`src/rtl/hamming_pkg.sv`:
```
// Shared Hamming code helpers: code geometry, data-position map and collector FSM states.
// Used by the serial decoder and by the combinational syndrome/correction block.
package hamming_pkg;

    typedef enum logic {
        IDLE  = 1'b0,
        SHIFT = 1'b1
    } coll_state_t;

    function automatic int n_of(input int r);
        return (1 << r) - 1;
    endfunction

    function automatic int k_of(input int r);
        return n_of(r) - r;
    endfunction

    function automatic logic is_pow2(input int pos);
        return (pos > 0) && ((pos & (pos - 1)) == 0);
    endfunction

    // 1-based codeword position of data bit j; data fills the non-power-of-two slots in ascending order
    function automatic int data_pos(input int r, input int j);
        int cnt;
        int pos;
        cnt = 0;
        pos = 0;
        for (int p = 1; p <= n_of(r); p++) begin
            if (!is_pow2(p)) begin
                if (cnt == j) pos = p;
                cnt++;
            end
        end
        return pos;
    endfunction

endpackage

```
`src/rtl/hamming_syndrome.sv`:
```
// Combinational Hamming syndrome and single-bit correction over an N = 2^R-1 bit codeword.
// Bit i of the codeword is position i+1; correction is gated by i_corr_en.
module hamming_syndrome
    import hamming_pkg::*;
#(
    parameter  int R = 3,
    localparam int N = n_of(R)
) (
    input  logic [N-1:0] i_cw,
    input  logic         i_corr_en,
    output logic [R-1:0] o_syndrome,
    output logic [N-1:0] o_cw_corr,
    output logic         o_flipped
);

    logic [R-1:0] w_syn;

    // syndrome is the XOR of the indices of every set position
    always_comb begin
        w_syn = '0;
        for (int i = 0; i < N; i++) begin
            if (i_cw[i]) w_syn = w_syn ^ R'(i + 1);
        end
    end

    // N = 2^R-1, so every non-zero syndrome names a real position
    always_comb begin
        o_cw_corr = i_cw;
        for (int i = 0; i < N; i++) begin
            if (i_corr_en && (w_syn == R'(i + 1))) o_cw_corr[i] = ~i_cw[i];
        end
    end

    assign o_syndrome = w_syn;
    assign o_flipped  = i_corr_en && (w_syn != '0);

endmodule

```
`src/rtl/hamming_serial_decoder.sv`:
```
// Serial LSB-first Hamming decoder with single-error correction and a one-entry valid/ready buffer.
// Define HAMMING_SECDED_EN to append an overall even-parity bit and flag double errors.
//
// state | meaning
// IDLE  | waiting for bit_valid & frame_start (position 1)
// SHIFT | collecting positions 2..last; frame_start restarts at position 1
module hamming_serial_decoder
    import hamming_pkg::*;
#(
    parameter  int R     = 3,
    parameter  int CNT_W = 8,
    localparam int N     = n_of(R),
    localparam int K     = k_of(R)
) (
    input  logic             clk1,
    input  logic             rst,
    input  logic             serial_in,
    input  logic             bit_valid,
    input  logic             frame_start,
    output logic [K-1:0]     data_out,
    output logic [N-1:0]     cw_out,
    output logic             out_valid,
    input  logic             out_ready,
    output logic             err_corrected,
    output logic             err_uncorrectable,
    output logic [R-1:0]     syndrome,
    output logic             overflow,
    output logic [CNT_W-1:0] corr_count
);

`ifdef HAMMING_SECDED_EN
    localparam int FL = N + 1;
`else
    localparam int FL = N;
`endif
    localparam int BW = $clog2(FL + 1);

    coll_state_t   r_state;
    coll_state_t   w_state_nxt;
    logic [BW-1:0] r_bit_cnt;
    logic [FL-1:0] r_shift;
    logic [FL-1:0] r_chk;
    logic          r_frame_done;

    logic w_start;
    logic w_take;
    logic w_last;

    assign w_start = bit_valid && frame_start;
    assign w_take  = (r_state == SHIFT) && bit_valid && !frame_start;
    assign w_last  = w_take && (r_bit_cnt == BW'(FL - 1));

    always_ff @(posedge clk1 or posedge rst) begin
        if (rst) r_state <= IDLE;
        else     r_state <= w_state_nxt;
    end

    always_comb begin
        w_state_nxt = r_state;
        if (w_start)     w_state_nxt = SHIFT;
        else if (w_last) w_state_nxt = IDLE;
    end

    always_ff @(posedge clk1 or posedge rst) begin
        if (rst) begin
            r_bit_cnt    <= '0;
            r_shift      <= '0;
            r_chk        <= '0;
            r_frame_done <= 1'b0;
        end else begin
            r_frame_done <= w_last;
            if (w_start) begin
                r_shift   <= FL'(serial_in);
                r_bit_cnt <= BW'(1);
            end else if (w_take) begin
                for (int i = 1; i < FL; i++) begin
                    if (r_bit_cnt == BW'(i)) r_shift[i] <= serial_in;
                end
                r_bit_cnt <= w_last ? '0 : r_bit_cnt + 1'b1;
            end
            // the last bit goes straight into the check register so a new frame can follow at once
            if (w_last) r_chk <= {serial_in, r_shift[FL-2:0]};
        end
    end

    logic [N-1:0] w_cw_corr;
    logic [R-1:0] w_syn;
    logic         w_flipped;
    logic         w_corr_en;
    logic         w_err_corr;
    logic         w_err_unc;

`ifdef HAMMING_SECDED_EN
    logic w_par_mis;
    assign w_par_mis  = ^r_chk;
    assign w_corr_en  = w_par_mis;
    // mismatch with zero syndrome means the parity bit itself flipped
    assign w_err_corr = w_flipped || (w_par_mis && (w_syn == '0));
    assign w_err_unc  = !w_par_mis && (w_syn != '0);
`else
    assign w_corr_en  = 1'b1;
    assign w_err_corr = w_flipped;
    assign w_err_unc  = 1'b0;
`endif

    hamming_syndrome #(.R(R)) u_syndrome (
        .i_cw       (r_chk[N-1:0]),
        .i_corr_en  (w_corr_en),
        .o_syndrome (w_syn),
        .o_cw_corr  (w_cw_corr),
        .o_flipped  (w_flipped)
    );

    logic [K-1:0] w_data;

    for (genvar j = 0; j < K; j++) begin : g_data
        localparam int P = data_pos(R, j) - 1;
        assign w_data[j] = w_cw_corr[P];
    end

    logic         r_res_vld;
    logic [K-1:0] r_res_data;
    logic [N-1:0] r_res_cw;
    logic [R-1:0] r_res_syn;
    logic         r_res_corr;
    logic         r_res_unc;

    always_ff @(posedge clk1 or posedge rst) begin
        if (rst) begin
            r_res_vld  <= 1'b0;
            r_res_data <= '0;
            r_res_cw   <= '0;
            r_res_syn  <= '0;
            r_res_corr <= 1'b0;
            r_res_unc  <= 1'b0;
        end else begin
            r_res_vld <= r_frame_done;
            if (r_frame_done) begin
                r_res_data <= w_data;
                r_res_cw   <= w_cw_corr;
                r_res_syn  <= w_syn;
                r_res_corr <= w_err_corr;
                r_res_unc  <= w_err_unc;
            end
        end
    end

    logic             r_out_valid;
    logic [K-1:0]     r_out_data;
    logic [N-1:0]     r_out_cw;
    logic [R-1:0]     r_out_syn;
    logic             r_out_corr;
    logic             r_out_unc;
    logic             r_overflow;
    logic [CNT_W-1:0] r_corr_count;

    always_ff @(posedge clk1 or posedge rst) begin
        if (rst) begin
            r_out_valid  <= 1'b0;
            r_out_data   <= '0;
            r_out_cw     <= '0;
            r_out_syn    <= '0;
            r_out_corr   <= 1'b0;
            r_out_unc    <= 1'b0;
            r_overflow   <= 1'b0;
            r_corr_count <= '0;
        end else if (r_res_vld && (!r_out_valid || out_ready)) begin
            r_out_valid <= 1'b1;
            r_out_data  <= r_res_data;
            r_out_cw    <= r_res_cw;
            r_out_syn   <= r_res_syn;
            r_out_corr  <= r_res_corr;
            r_out_unc   <= r_res_unc;
            if (r_res_corr && (r_corr_count != '1)) r_corr_count <= r_corr_count + 1'b1;
        end else begin
            // full and not draining: the incoming result is lost
            if (r_res_vld) r_overflow  <= 1'b1;
            if (out_ready) r_out_valid <= 1'b0;
        end
    end

    assign data_out          = r_out_data;
    assign cw_out            = r_out_cw;
    assign out_valid         = r_out_valid;
    assign err_corrected     = r_out_corr;
    assign err_uncorrectable = r_out_unc;
    assign syndrome          = r_out_syn;
    assign overflow          = r_overflow;
    assign corr_count        = r_corr_count;

endmodule

```
`config.mk`:
```
export PLATFORM = ihp-sg13g2
export DESIGN_NAME = hamming_serial_decoder
export DESIGN_NICKNAME = d
export VERILOG_FILES = /design/src/rtl/hamming_pkg.sv /design/src/rtl/hamming_syndrome.sv /design/src/rtl/hamming_serial_decoder.sv
export SDC_FILE = /design/constraint.sdc
export NUM_CORES = 1
export LEC_CHECK = 0
export BUFFER_PORTS_ARGS = -buffer_cell sg13g2_buf_1
export CORE_MARGIN = 20
export CORE_UTILIZATION = 48
export CTS_BUF_LIST = sg13g2_buf_2
export DETAILED_ROUTE_END_ITERATION = 7
export GPL_ROUTABILITY_DRIVEN = 0
export PLACE_DENSITY = 0.78
export SYNTH_ARGS = -nofsm -noshare
export SYNTH_HDL_FRONTEND = slang
export SYNTH_HIERARCHICAL = 1
export SYNTH_SLANG_ARGS = --single-unit
```
`constraint.sdc`:
```
create_clock -name clk1 -period 3.4 [get_ports clk1]
set_clock_uncertainty 0.05 [all_clocks]
set_input_delay 0.34 -clock clk1 [delete_from_list [all_inputs] [get_ports clk1]]
set_output_delay 0.34 -clock clk1 [all_outputs]
set_load 0.01 [all_outputs]
```
==> results of run 1 <==
## final cells by class
class	instances	area, µm²
timing repair buffer	41	298
clock buffer	9	81.6
sequential	51	2500
inverter	9	50.8
fill	458	3900
multi-input combinational	119	1570
tie	9	65.3
clock inverter	5	27.2
## per-stage QoR
step / setup slack (ps) / power (mW) / util, %
2_1_floorplan: 1910 / 0.913 / -
3_3_place_gp: 1850 / 0.925 / 52.7
3_5_place_dp: 1800 / 0.927 / 52.7
4_1_cts: 2070 / 1.09 / 54.0
5_1_grt: 1990 / 1.12 / 54.0
6_report: 2090 / 1.09 / 54.0
## report_power, final
part / switching, mW / internal, mW
Clock: 0.120 / 0.0570
Combinational: 0.0440 / 0.0318
Sequential: 0.0105 / 0.824
## layer usage
layer	routed length [µm]	GRT usage, %	vias up
Metal4	111	0	0
Metal2	2850	10.8	638
Metal3	2450	7.23	33
Metal5	0	0	-
Metal1	-	-	795
## kinds of logic after synthesis
| family | share of synthesized area (%) |
|---|---|
| other | 0.342 |
| AO/OA/AOI/OAI | 3.98 |
| flip-flops | 58.9 |
| multiplexers | 15.8 |
| buffers and inverters | 3.89 |
| XOR/XNOR | 5.47 |
| AND/OR/NAND/NOR | 11.6 |
## critical path, stage by stage
cell and delay, ps:
buf_1 50, inv_1 90, buf_1 190, buf_1 190, buf_1 220, buf_1 250
## final timing paths
kind                                   start  cells after the start  slack, ps             to
worst max-delay path                     rst                      6       2090      cw_out[1]
worst min-delay path            r_frame_done                      0        220      r_res_vld
worst max register to register      r_chk[6]                      6       2120  r_res_data[2]
worst min register to register  r_frame_done                      0        220      r_res_vld
max in group clk1                   r_chk[6]                      6       2120  r_res_data[2]
min in group asynchronous                rst                      2        300  corr_count[6]
## state kept, by name, indices dropped and copies added, names as in the netlist, 3 cells and up
| register | cells |
|---|---|
| r_chk | 7 |
| r_res_cw | 3 |
| r_shift | 6 |
| syndrome | 3 |
| cw_out | 3 |
| r_res_data | 4 |
| r_bit_cnt | 3 |
| r_res_syn | 3 |
| data_out | 4 |
| corr_count | 8 |
## cell usage in the layout (no fill, tap or decap), drive strengths merged, types with 2 or more instances in the layout
| cell | count |
|---|---|
| dfrbpq | 51 |
| buf | 50 |
| a21o | 4 |
| mux2 | 37 |
| nand4 | 13 |
| nand2 | 5 |
| a21oi | 6 |
| nor2 | 5 |
| nor4 | 4 |
| inv | 14 |
| tiehi | 8 |
| xor2 | 2 |
| and4 | 3 |
| nand2b | 3 |
| and2 | 9 |
| xnor2 | 14 |
| o21ai | 7 |
| nor2b | 3 |
==> results.sh, run 1 <==
export IMPL_endpoint_kind="asynchronous set/reset pin"
export IMPL_postSynthCellCount=191
export IMPL_setup_viol=0
export IMPL_hold_buffers=0
export IMPL_fin_crit_ps=1310
export IMPL_leakagePower_nw=263
export IMPL_grt_pass1_wl_um=8700
export IMPL_root_buffer="buf_2"
export IMPL_yosysMostFrequentCell="dfrbpq_1"
export IMPL_fin_nets=246
export IMPL_die_x_um=134
export IMPL_ant_nets=0
export IMPL_netlist_area_um2=4240
export IMPL_drive_above_1_share_pct=5.76
export IMPL_wl_per_cell_um=22.3
export IMPL_cts_setup_buffers=0
export IMPL_critPathKind="in2async"
export IMPL_synth_common_cells="51 x dfrbpq_1, 37 x mux2_1, 14 x xnor2_1"
export IMPL_max_freq_mhz=765
export IMPL_grt_max_degree=9
export IMPL_num_antenna_cells=0
export IMPL_p_per_area_nw_per_um2=237
export IMPL_whs_ps=219
export IMPL_drv_fanout=0
export IMPL_cts_tree="done"
export IMPL_areaGrowthSynthToFinish_pct=8.08
export IMPL_ir_worst_vdd_mv=2.10
export IMPL_clk_latency_ps=260
export IMPL_n_tap_cell=0
export IMPL_yosys_top_cells_area="dfrbpq_1 59%, mux2_1 16%, xnor2_1 4.8%"
export IMPL_crit_fanout=8
export IMPL_vias=1466
export IMPL_track_usage_pct=4.40
export IMPL_status="finished, final reports clean"
export IMPL_setup_tns_ps=0
export IMPL_wl_um=5410
export IMPL_rows=24
export IMPL_drc=0
export IMPL_die_area_um2=18000
export IMPL_fin_area_um2=4590
export IMPL_start_util_pct=50.0
export IMPL_grt_overflow=0
export IMPL_vias_per_cell=6.03
export IMPL_crit_required_ps=3430
export IMPL_final_hold_violation_count=0
export IMPL_io_pins=32
export IMPL_slew_limit_headroom_pct=90.8
export IMPL_fin_cells=243
export IMPL_core_area_um2=8490
export IMPL_cts_sinks=51
export IMPL_grt_setup_unrepaired="no"
export IMPL_synth_top_area_share_pct=58.9
export IMPL_postSynthAreaPerCell_um2=22.2
export IMPL_antenna_found_initial=0
export IMPL_clock_path_buffers=2
export IMPL_hold_class="reg2reg"
export IMPL_worst_ep_arrival_time_ps=1330
export IMPL_cts_buffers=9
export IMPL_firstDrtPassIters=4
export IMPL_die_h_um=134
export IMPL_worst_slew_pin_slew_ps=231
export IMPL_place_area_um2=4480
export IMPL_path_clk_slew_ps=80
export IMPL_synth_seq_cells=51
export IMPL_maxCapViolations=0
export IMPL_place_hpwl_um=4080
export IMPL_fin_crit_sh_pct=38.4
export IMPL_ctsHtreeMaxLevel=3
export IMPL_yosys_area_top_type="dfrbpq_1"
export IMPL_synth_seq_area_share_pct=58.9
export IMPL_port_buffers=30
export IMPL_yosys_cell_types_count=29
export IMPL_maxSlewViolCount=0
export IMPL_critPathLaunchType="primary input"
export IMPL_grt_pass1_vias=1454
export IMPL_cts_resized=0
export IMPL_drt_iter0_markers=69
export IMPL_synthFlopType="dfrbpq_1"
export IMPL_yosysWarnings=4
export IMPL_dpl_cell_count=229
Power figures use the tool's default switching activity.
==> run 2, diff against run 1 <==
--- a/config.mk
+++ b/config.mk
@@ -11,7 +11,7 @@
 export CTS_BUF_LIST = sg13g2_buf_2
 export DETAILED_ROUTE_END_ITERATION = 7
 export GPL_ROUTABILITY_DRIVEN = 0
-export PLACE_DENSITY = 0.78
+export PLACE_DENSITY = 0.81
 export SYNTH_ARGS = -nofsm -noshare
 export SYNTH_HDL_FRONTEND = slang
 export SYNTH_HIERARCHICAL = 1
==> constraint.sdc (replaced) <==
create_clock -name clk1 -period 1.1 [get_ports clk1]
set_clock_uncertainty 0.05 [all_clocks]
set_input_delay 0.11 -clock clk1 [delete_from_list [all_inputs] [get_ports clk1]]
set_output_delay 0.11 -clock clk1 [all_outputs]
set_load 0.01 [all_outputs]
==> results.sh, run 2 (same netlist as run 1, synthesis figures left out) <==
export IMPL_wl_um=6260
export IMPL_critPathKind="reg2reg"
export IMPL_drv_fanout=0
export IMPL_hold_buffers=0
export IMPL_num_antenna_cells=0
export IMPL_ant_nets=0
export IMPL_final_hold_violation_count=0
export IMPL_dpl_cell_count=258
export IMPL_vias_per_cell=5.62
export IMPL_drc=0
export IMPL_cts_tree="done"
export IMPL_internal_power_mw=2.87
export IMPL_grt_max_degree=9
export IMPL_fin_crit_sh_pct=107
export IMPL_die_h_um=134
export IMPL_fin_crit_ps=1180
export IMPL_wl_per_cell_um=22.4
export IMPL_endpoint_kind="register"
export IMPL_fin_cells=279
export IMPL_root_buffer="buf_2"
export IMPL_drt_iter0_markers=75
export IMPL_final_common_cell="buf_1"
export IMPL_setup_viol=7
export IMPL_violations="negative setup slack"
export IMPL_p_switching_mw=0.575
export IMPL_grt_pass1_wl_um=9970
export IMPL_cts_sinks=51
export IMPL_track_usage_pct=4.95
export IMPL_port_buffers=30
export IMPL_setup_tns_ps=-351
export IMPL_grt_setup_unrepaired="yes"
export IMPL_fillers=442
export IMPL_worst_ep_arrival_time_ps=1270
export IMPL_start_util_pct=50.0
export IMPL_cts_buffers=9
export IMPL_largest_reg_flops=8
export IMPL_die_area_um2=18000
export IMPL_io_pins=32
export IMPL_path_clk_slew_ps=70
export IMPL_clk_latency_ps=260
export IMPL_n_tap_cell=0
export IMPL_antenna_found_initial=0
export IMPL_leakagePower_nw=249
export IMPL_final_util_pct=57.8
export IMPL_seq_power_share_pct=74.7
export IMPL_maxCapViolations=0
export IMPL_metal4_length_um=92
export IMPL_grt_pass1_vias=1647
export IMPL_rows=24
export IMPL_wl_metal3_um=2440
export IMPL_worst_slew_pin_slew_ps=223
export IMPL_fin_nets=282
export IMPL_ir_worst_vdd_mv=8.99
export IMPL_netSwitchingFraction_pct=16.7
export IMPL_status="finished with violations"
export IMPL_max_freq_mhz=850
export IMPL_grt_overflow=0
export IMPL_wl_metal2_um=3730
export IMPL_layout_common_cells="69 x buf_1, 47 x dfrbpq_1, 37 x mux2_1"
export IMPL_ctsHtreeMaxLevel=3
export IMPL_power_share_clock_pct=15.9
export IMPL_clock_path_buffers=2
export IMPL_crit_required_ps=1200
export IMPL_crit_fanout=5
export IMPL_critPathLaunchType="register"
export IMPL_layout_setup_ws_ps=-76.3
export IMPL_die_x_um=134
export IMPL_firstDrtPassIters=4
export IMPL_place_hpwl_um=4850
export IMPL_drive_above_1_share_pct=11.1
export IMPL_hold_class="in2reg"
export IMPL_place_area_um2=4730
export IMPL_fin_area_um2=4910
export IMPL_core_area_um2=8490
export IMPL_maxSlewViolCount=0
export IMPL_areaGrowthSynthToFinish_pct=15.7
export IMPL_slew_limit_headroom_pct=91.1
export IMPL_p_comb_share_pct=9.4
export IMPL_vias=1568
export IMPL_p_per_area_nw_per_um2=702
run 2: cell count changes in the layout (fill, tap and decap cells not counted), sizes merged:
cell	before	now
buf	50	86
run 2: worst paths after layout:
path | from | end | slack [ps] | depth (start not counted)
worst max-delay path | r_chk[6] | r_res_cw[1] | -80 | 5
worst min-delay path | out_ready | out_valid | 30 | 3
max in group asynchronous | rst | r_res_syn[2] | 620 | 4
min in group asynchronous | rst | corr_count[7] | 50 | 2
worst max register to register | r_chk[6] | r_res_cw[1] | -80 | 5
worst min register to register | r_frame_done | r_res_vld | 240 | 0
run 2: power groups by stage:
stage	logic [mW]	clock network [mW]	registers [mW]
after global placement	0.278	0	2.62
after CTS	0.324	0.564	2.57
after global routing	0.355	0.627	2.57
after detailed placement	0.294	0	2.63
after floorplan	0.196	0	2.62
final	0.324	0.549	2.57
run 2: metal layers:
metal   vias up  track usage (%)  part of all wire, %
Metal5        -                0                    0
Metal4        0                0                  1.5
Metal3       20             7.11                   39
Metal2      682             13.5                   60
Metal1      866                -                    -
run 2: worst max-delay path, stage by stage (launching register included):
cell and delay (ps):
dfrbpq_2 220, xnor2_1 130, xnor2_1 230, nand4_1 190
xnor2_1 130, mux2_1 120
run 2: stage by stage:
step	hold WS, ps	setup WS, ps	power, mW
floorplan	158	9.69	2.82
global placement	206	-93.5	2.90
detailed placement	223	-163	2.92
CTS	10.6	-85.5	3.46
global route	3.73	-166	3.55
finish	25.9	-76.3	3.45
run 2: final cells by class:
| cell class | instances | area [µm²] | share of cell area, % |
|---|---|---|---|
| Multi-Input combinational cell | 119 | 1570 | 32.1 |
| Inverter | 9 | 56.2 | 1.15 |
| Clock buffer | 9 | 81.6 | 1.66 |
| Sequential cell | 51 | 2510 | 51.0 |
| Timing Repair Buffer | 77 | 599 | 12.2 |
| Clock inverter | 5 | 27.2 | 0.554 |
| Tie cell | 9 | 65.3 | 1.33 |
run 2: timing repair:
action,CTS,global route
setup buffers,7,1
pin swaps,11,5
hold endpoints to repair,0,0
endpoints found under the setup margin,9,9
gates resized for setup,7,1
==> run 3, diff against run 2 <==
--- a/config.mk
+++ b/config.mk
@@ -11,8 +11,7 @@
 export CTS_BUF_LIST = sg13g2_buf_2
 export DETAILED_ROUTE_END_ITERATION = 7
 export GPL_ROUTABILITY_DRIVEN = 0
-export PLACE_DENSITY = 0.81
+export PLACE_DENSITY = 0.78
 export SYNTH_ARGS = -nofsm -noshare
 export SYNTH_HDL_FRONTEND = slang
-export SYNTH_HIERARCHICAL = 1
 export SYNTH_SLANG_ARGS = --single-unit
==> constraint.sdc (replaced) <==
create_clock -name clk1 -period 1.4 [get_ports clk1]
set_clock_uncertainty 0.05 [all_clocks]
set_input_delay 0.14 -clock clk1 [delete_from_list [all_inputs] [get_ports clk1]]
set_output_delay 0.14 -clock clk1 [all_outputs]
set_load 0.01 [all_outputs]
==> results.sh, run 3 <==
export IMPL_drt_iter0_markers=95
export IMPL_yosys_cell_types_count=24
export IMPL_maxSlewViolCount=0
export IMPL_slew_limit_headroom_pct=88.4
export IMPL_leakagePower_nw=235
export IMPL_cts_buffers=9
export IMPL_worst_slew_pin_slew_ps=291
export IMPL_critPathKind="reg2reg"
export IMPL_die_x_um=133
export IMPL_die_h_um=133
export IMPL_synth_seq_cells=51
export IMPL_firstDrtPassIters=4
export IMPL_fin_crit_sh_pct=94.0
export IMPL_postSynthCellCount=205
export IMPL_largest_reg_flops=8
export IMPL_drc=0
export IMPL_postSynthAreaPerCell_um2=20.3
export IMPL_final_common_cell="dfrbpq_1"
export IMPL_start_util_pct=51.7
export IMPL_areaGrowthSynthToFinish_pct=9.41
export IMPL_grt_pass1_wl_um=9180
export IMPL_synth_seq_area_share_pct=60.0
export IMPL_yosys_area_top_type="dfrbpq_1"
export IMPL_vias=1513
export IMPL_core_area_um2=8050
export IMPL_p_per_area_nw_per_um2=606
export IMPL_syn_nets=211
export IMPL_antenna_found_initial=0
export IMPL_cts_tree="done"
export IMPL_wl_um=5670
export IMPL_crit_path_top_delay_cell="dfrbpq_1"
export IMPL_path_cells="xnor2_1 -> xnor2_1 -> buf_1 -> nand3b_1 -> xor2_1 -> a21oi_1"
export IMPL_grt_setup_unrepaired="no"
export IMPL_setup_tns_ps=0
export IMPL_port_buffers=30
export IMPL_worst_ep_arrival_time_ps=1420
export IMPL_slowest_delay_ps=250
export IMPL_setup_viol=0
export IMPL_synth_common_cells="51 x dfrbpq_1, 23 x mux2_1, 17 x nor2_1"
export IMPL_final_util_pct=56.6
export IMPL_hold_buffers=0
export IMPL_maxCapViolations=0
export IMPL_wl_per_cell_um=21.9
export IMPL_fin_nets=262
export IMPL_hold_class="in2reg"
export IMPL_cts_resized=0
export IMPL_die_area_um2=17700
export IMPL_ant_nets=0
export IMPL_endpoint_kind="register"
export IMPL_netlist_area_um2=4160
export IMPL_drv_fanout=0
export IMPL_final_hold_violation_count=0
export IMPL_cts_setup_buffers=0
export IMPL_crit_required_ps=1500
export IMPL_ctsHtreeMaxLevel=3
export IMPL_root_buffer="buf_2"
export IMPL_cp_common_cell="xnor2_1"
export IMPL_max_freq_mhz=760
export IMPL_path_clk_slew_ps=70
export IMPL_num_antenna_cells=0
export IMPL_ir_worst_vdd_mv=3.33
export IMPL_grt_overflow=0
export IMPL_vias_per_cell=5.84
export IMPL_place_hpwl_um=4440
export IMPL_drive_above_1_share_pct=4.63
export IMPL_clock_path_buffers=2
export IMPL_grt_max_degree=9
export IMPL_yosysMostFrequentCell="dfrbpq_1"
export IMPL_status="finished, final reports clean"
export IMPL_fin_crit_ps=1320
export IMPL_cts_sinks=51
export IMPL_io_pins=32
export IMPL_track_usage_pct=4.72
export IMPL_crit_fanout=6
export IMPL_yosysWarnings=1
export IMPL_synthFlopType="dfrbpq_1"
export IMPL_rows=23
export IMPL_r2r_slack_ps=80
export IMPL_clk_latency_ps=270
export IMPL_n_tap_cell=0
export IMPL_layout_common_cells="51 x dfrbpq_1, 50 x buf_1, 23 x mux2_1"
export IMPL_grt_pass1_vias=1544
export IMPL_synth_top_area_share_pct=60.0
export IMPL_critPathLaunchType="register"
export IMPL_yosys_top_cells_area="dfrbpq_1 60%, mux2_1 10%, xnor2_1 4.5%"
==> run 3: power by group <==
group | internal [mW] | switching [mW]
Combinational | 0.0926 | 0.120
Sequential | 2.08 | 0.0405
Clock | 0.138 | 0.288
Total | 2.31 | 0.448
==> run 3: layout make-up <==
| cell class | instances | area (µm²) |
|---|---|---|
| clock buffers | 9 | 81.6 |
| clock inverters | 5 | 27.2 |
| fillers | 444 | 3500 |
| inverters | 9 | 49.0 |
| multi-input cells | 132 | 1510 |
| flip-flops and latches | 51 | 2500 |
| tie cells | 1 | 7.26 |
| repair buffers | 52 | 381 |
==> run 3: routing by layer <==
layer / vias to the layer above / wire (µm) / track usage [%]
Metal5: - / 0 / 0
Metal4: 0 / 149 / 0.293
Metal3: 21 / 2490 / 7.51
Metal2: 649 / 3030 / 11.6
Metal1: 843 / - / -
==> run 3: worst max-delay path: cells and delay by family (launching register included) <==
| family | cells | cell delay [ps] |
|---|---|---|
| flops | 1 | 250 |
| compound gates | 1 | 80 |
| buf+inv | 1 | 170 |
| simple gates | 1 | 130 |
| xor+xnor | 3 | 530 |
==> run 3: path summary, 6_finish.rpt <==
check                               start  depth (start not counted)     endpoint
worst max-delay path             r_chk[6]                          6  r_res_cw[0]
worst min-delay path            serial_in                          3   r_shift[5]
worst max register to register   r_chk[6]                          6  r_res_cw[0]
worst min register to register   overflow                          1     overflow
max in group asynchronous             rst                          4    cw_out[3]
min in group asynchronous             rst                          2     r_chk[5]
==> run 3: per-stage QoR <==
stage          power (mW)  std cells  hold WS [ps]  cell area (µm²)  setup slack [ps]
2_1_floorplan        2.32        205           146             4160               110
3_5_place_dp         2.38        245           224             4450               125
4_1_cts              2.78        259          53.0             4560              86.2
6_report             2.76        259          61.0             4560              84.4
3_3_place_gp         2.37        245           221             4450               216
5_1_grt              2.86        259          47.0             4560              3.89
==> run 3: kinds of logic after synthesis <==
| group | share of synthesized area, % |
|---|---|
| AND/OR/NAND/NOR | 12.0 |
| flip-flops | 60.0 |
| AO/OA/AOI/OAI | 6.84 |
| multiplexers | 10.5 |
| buffers and inverters | 3.53 |
| XOR/XNOR | 6.97 |
| other | 0.174 |
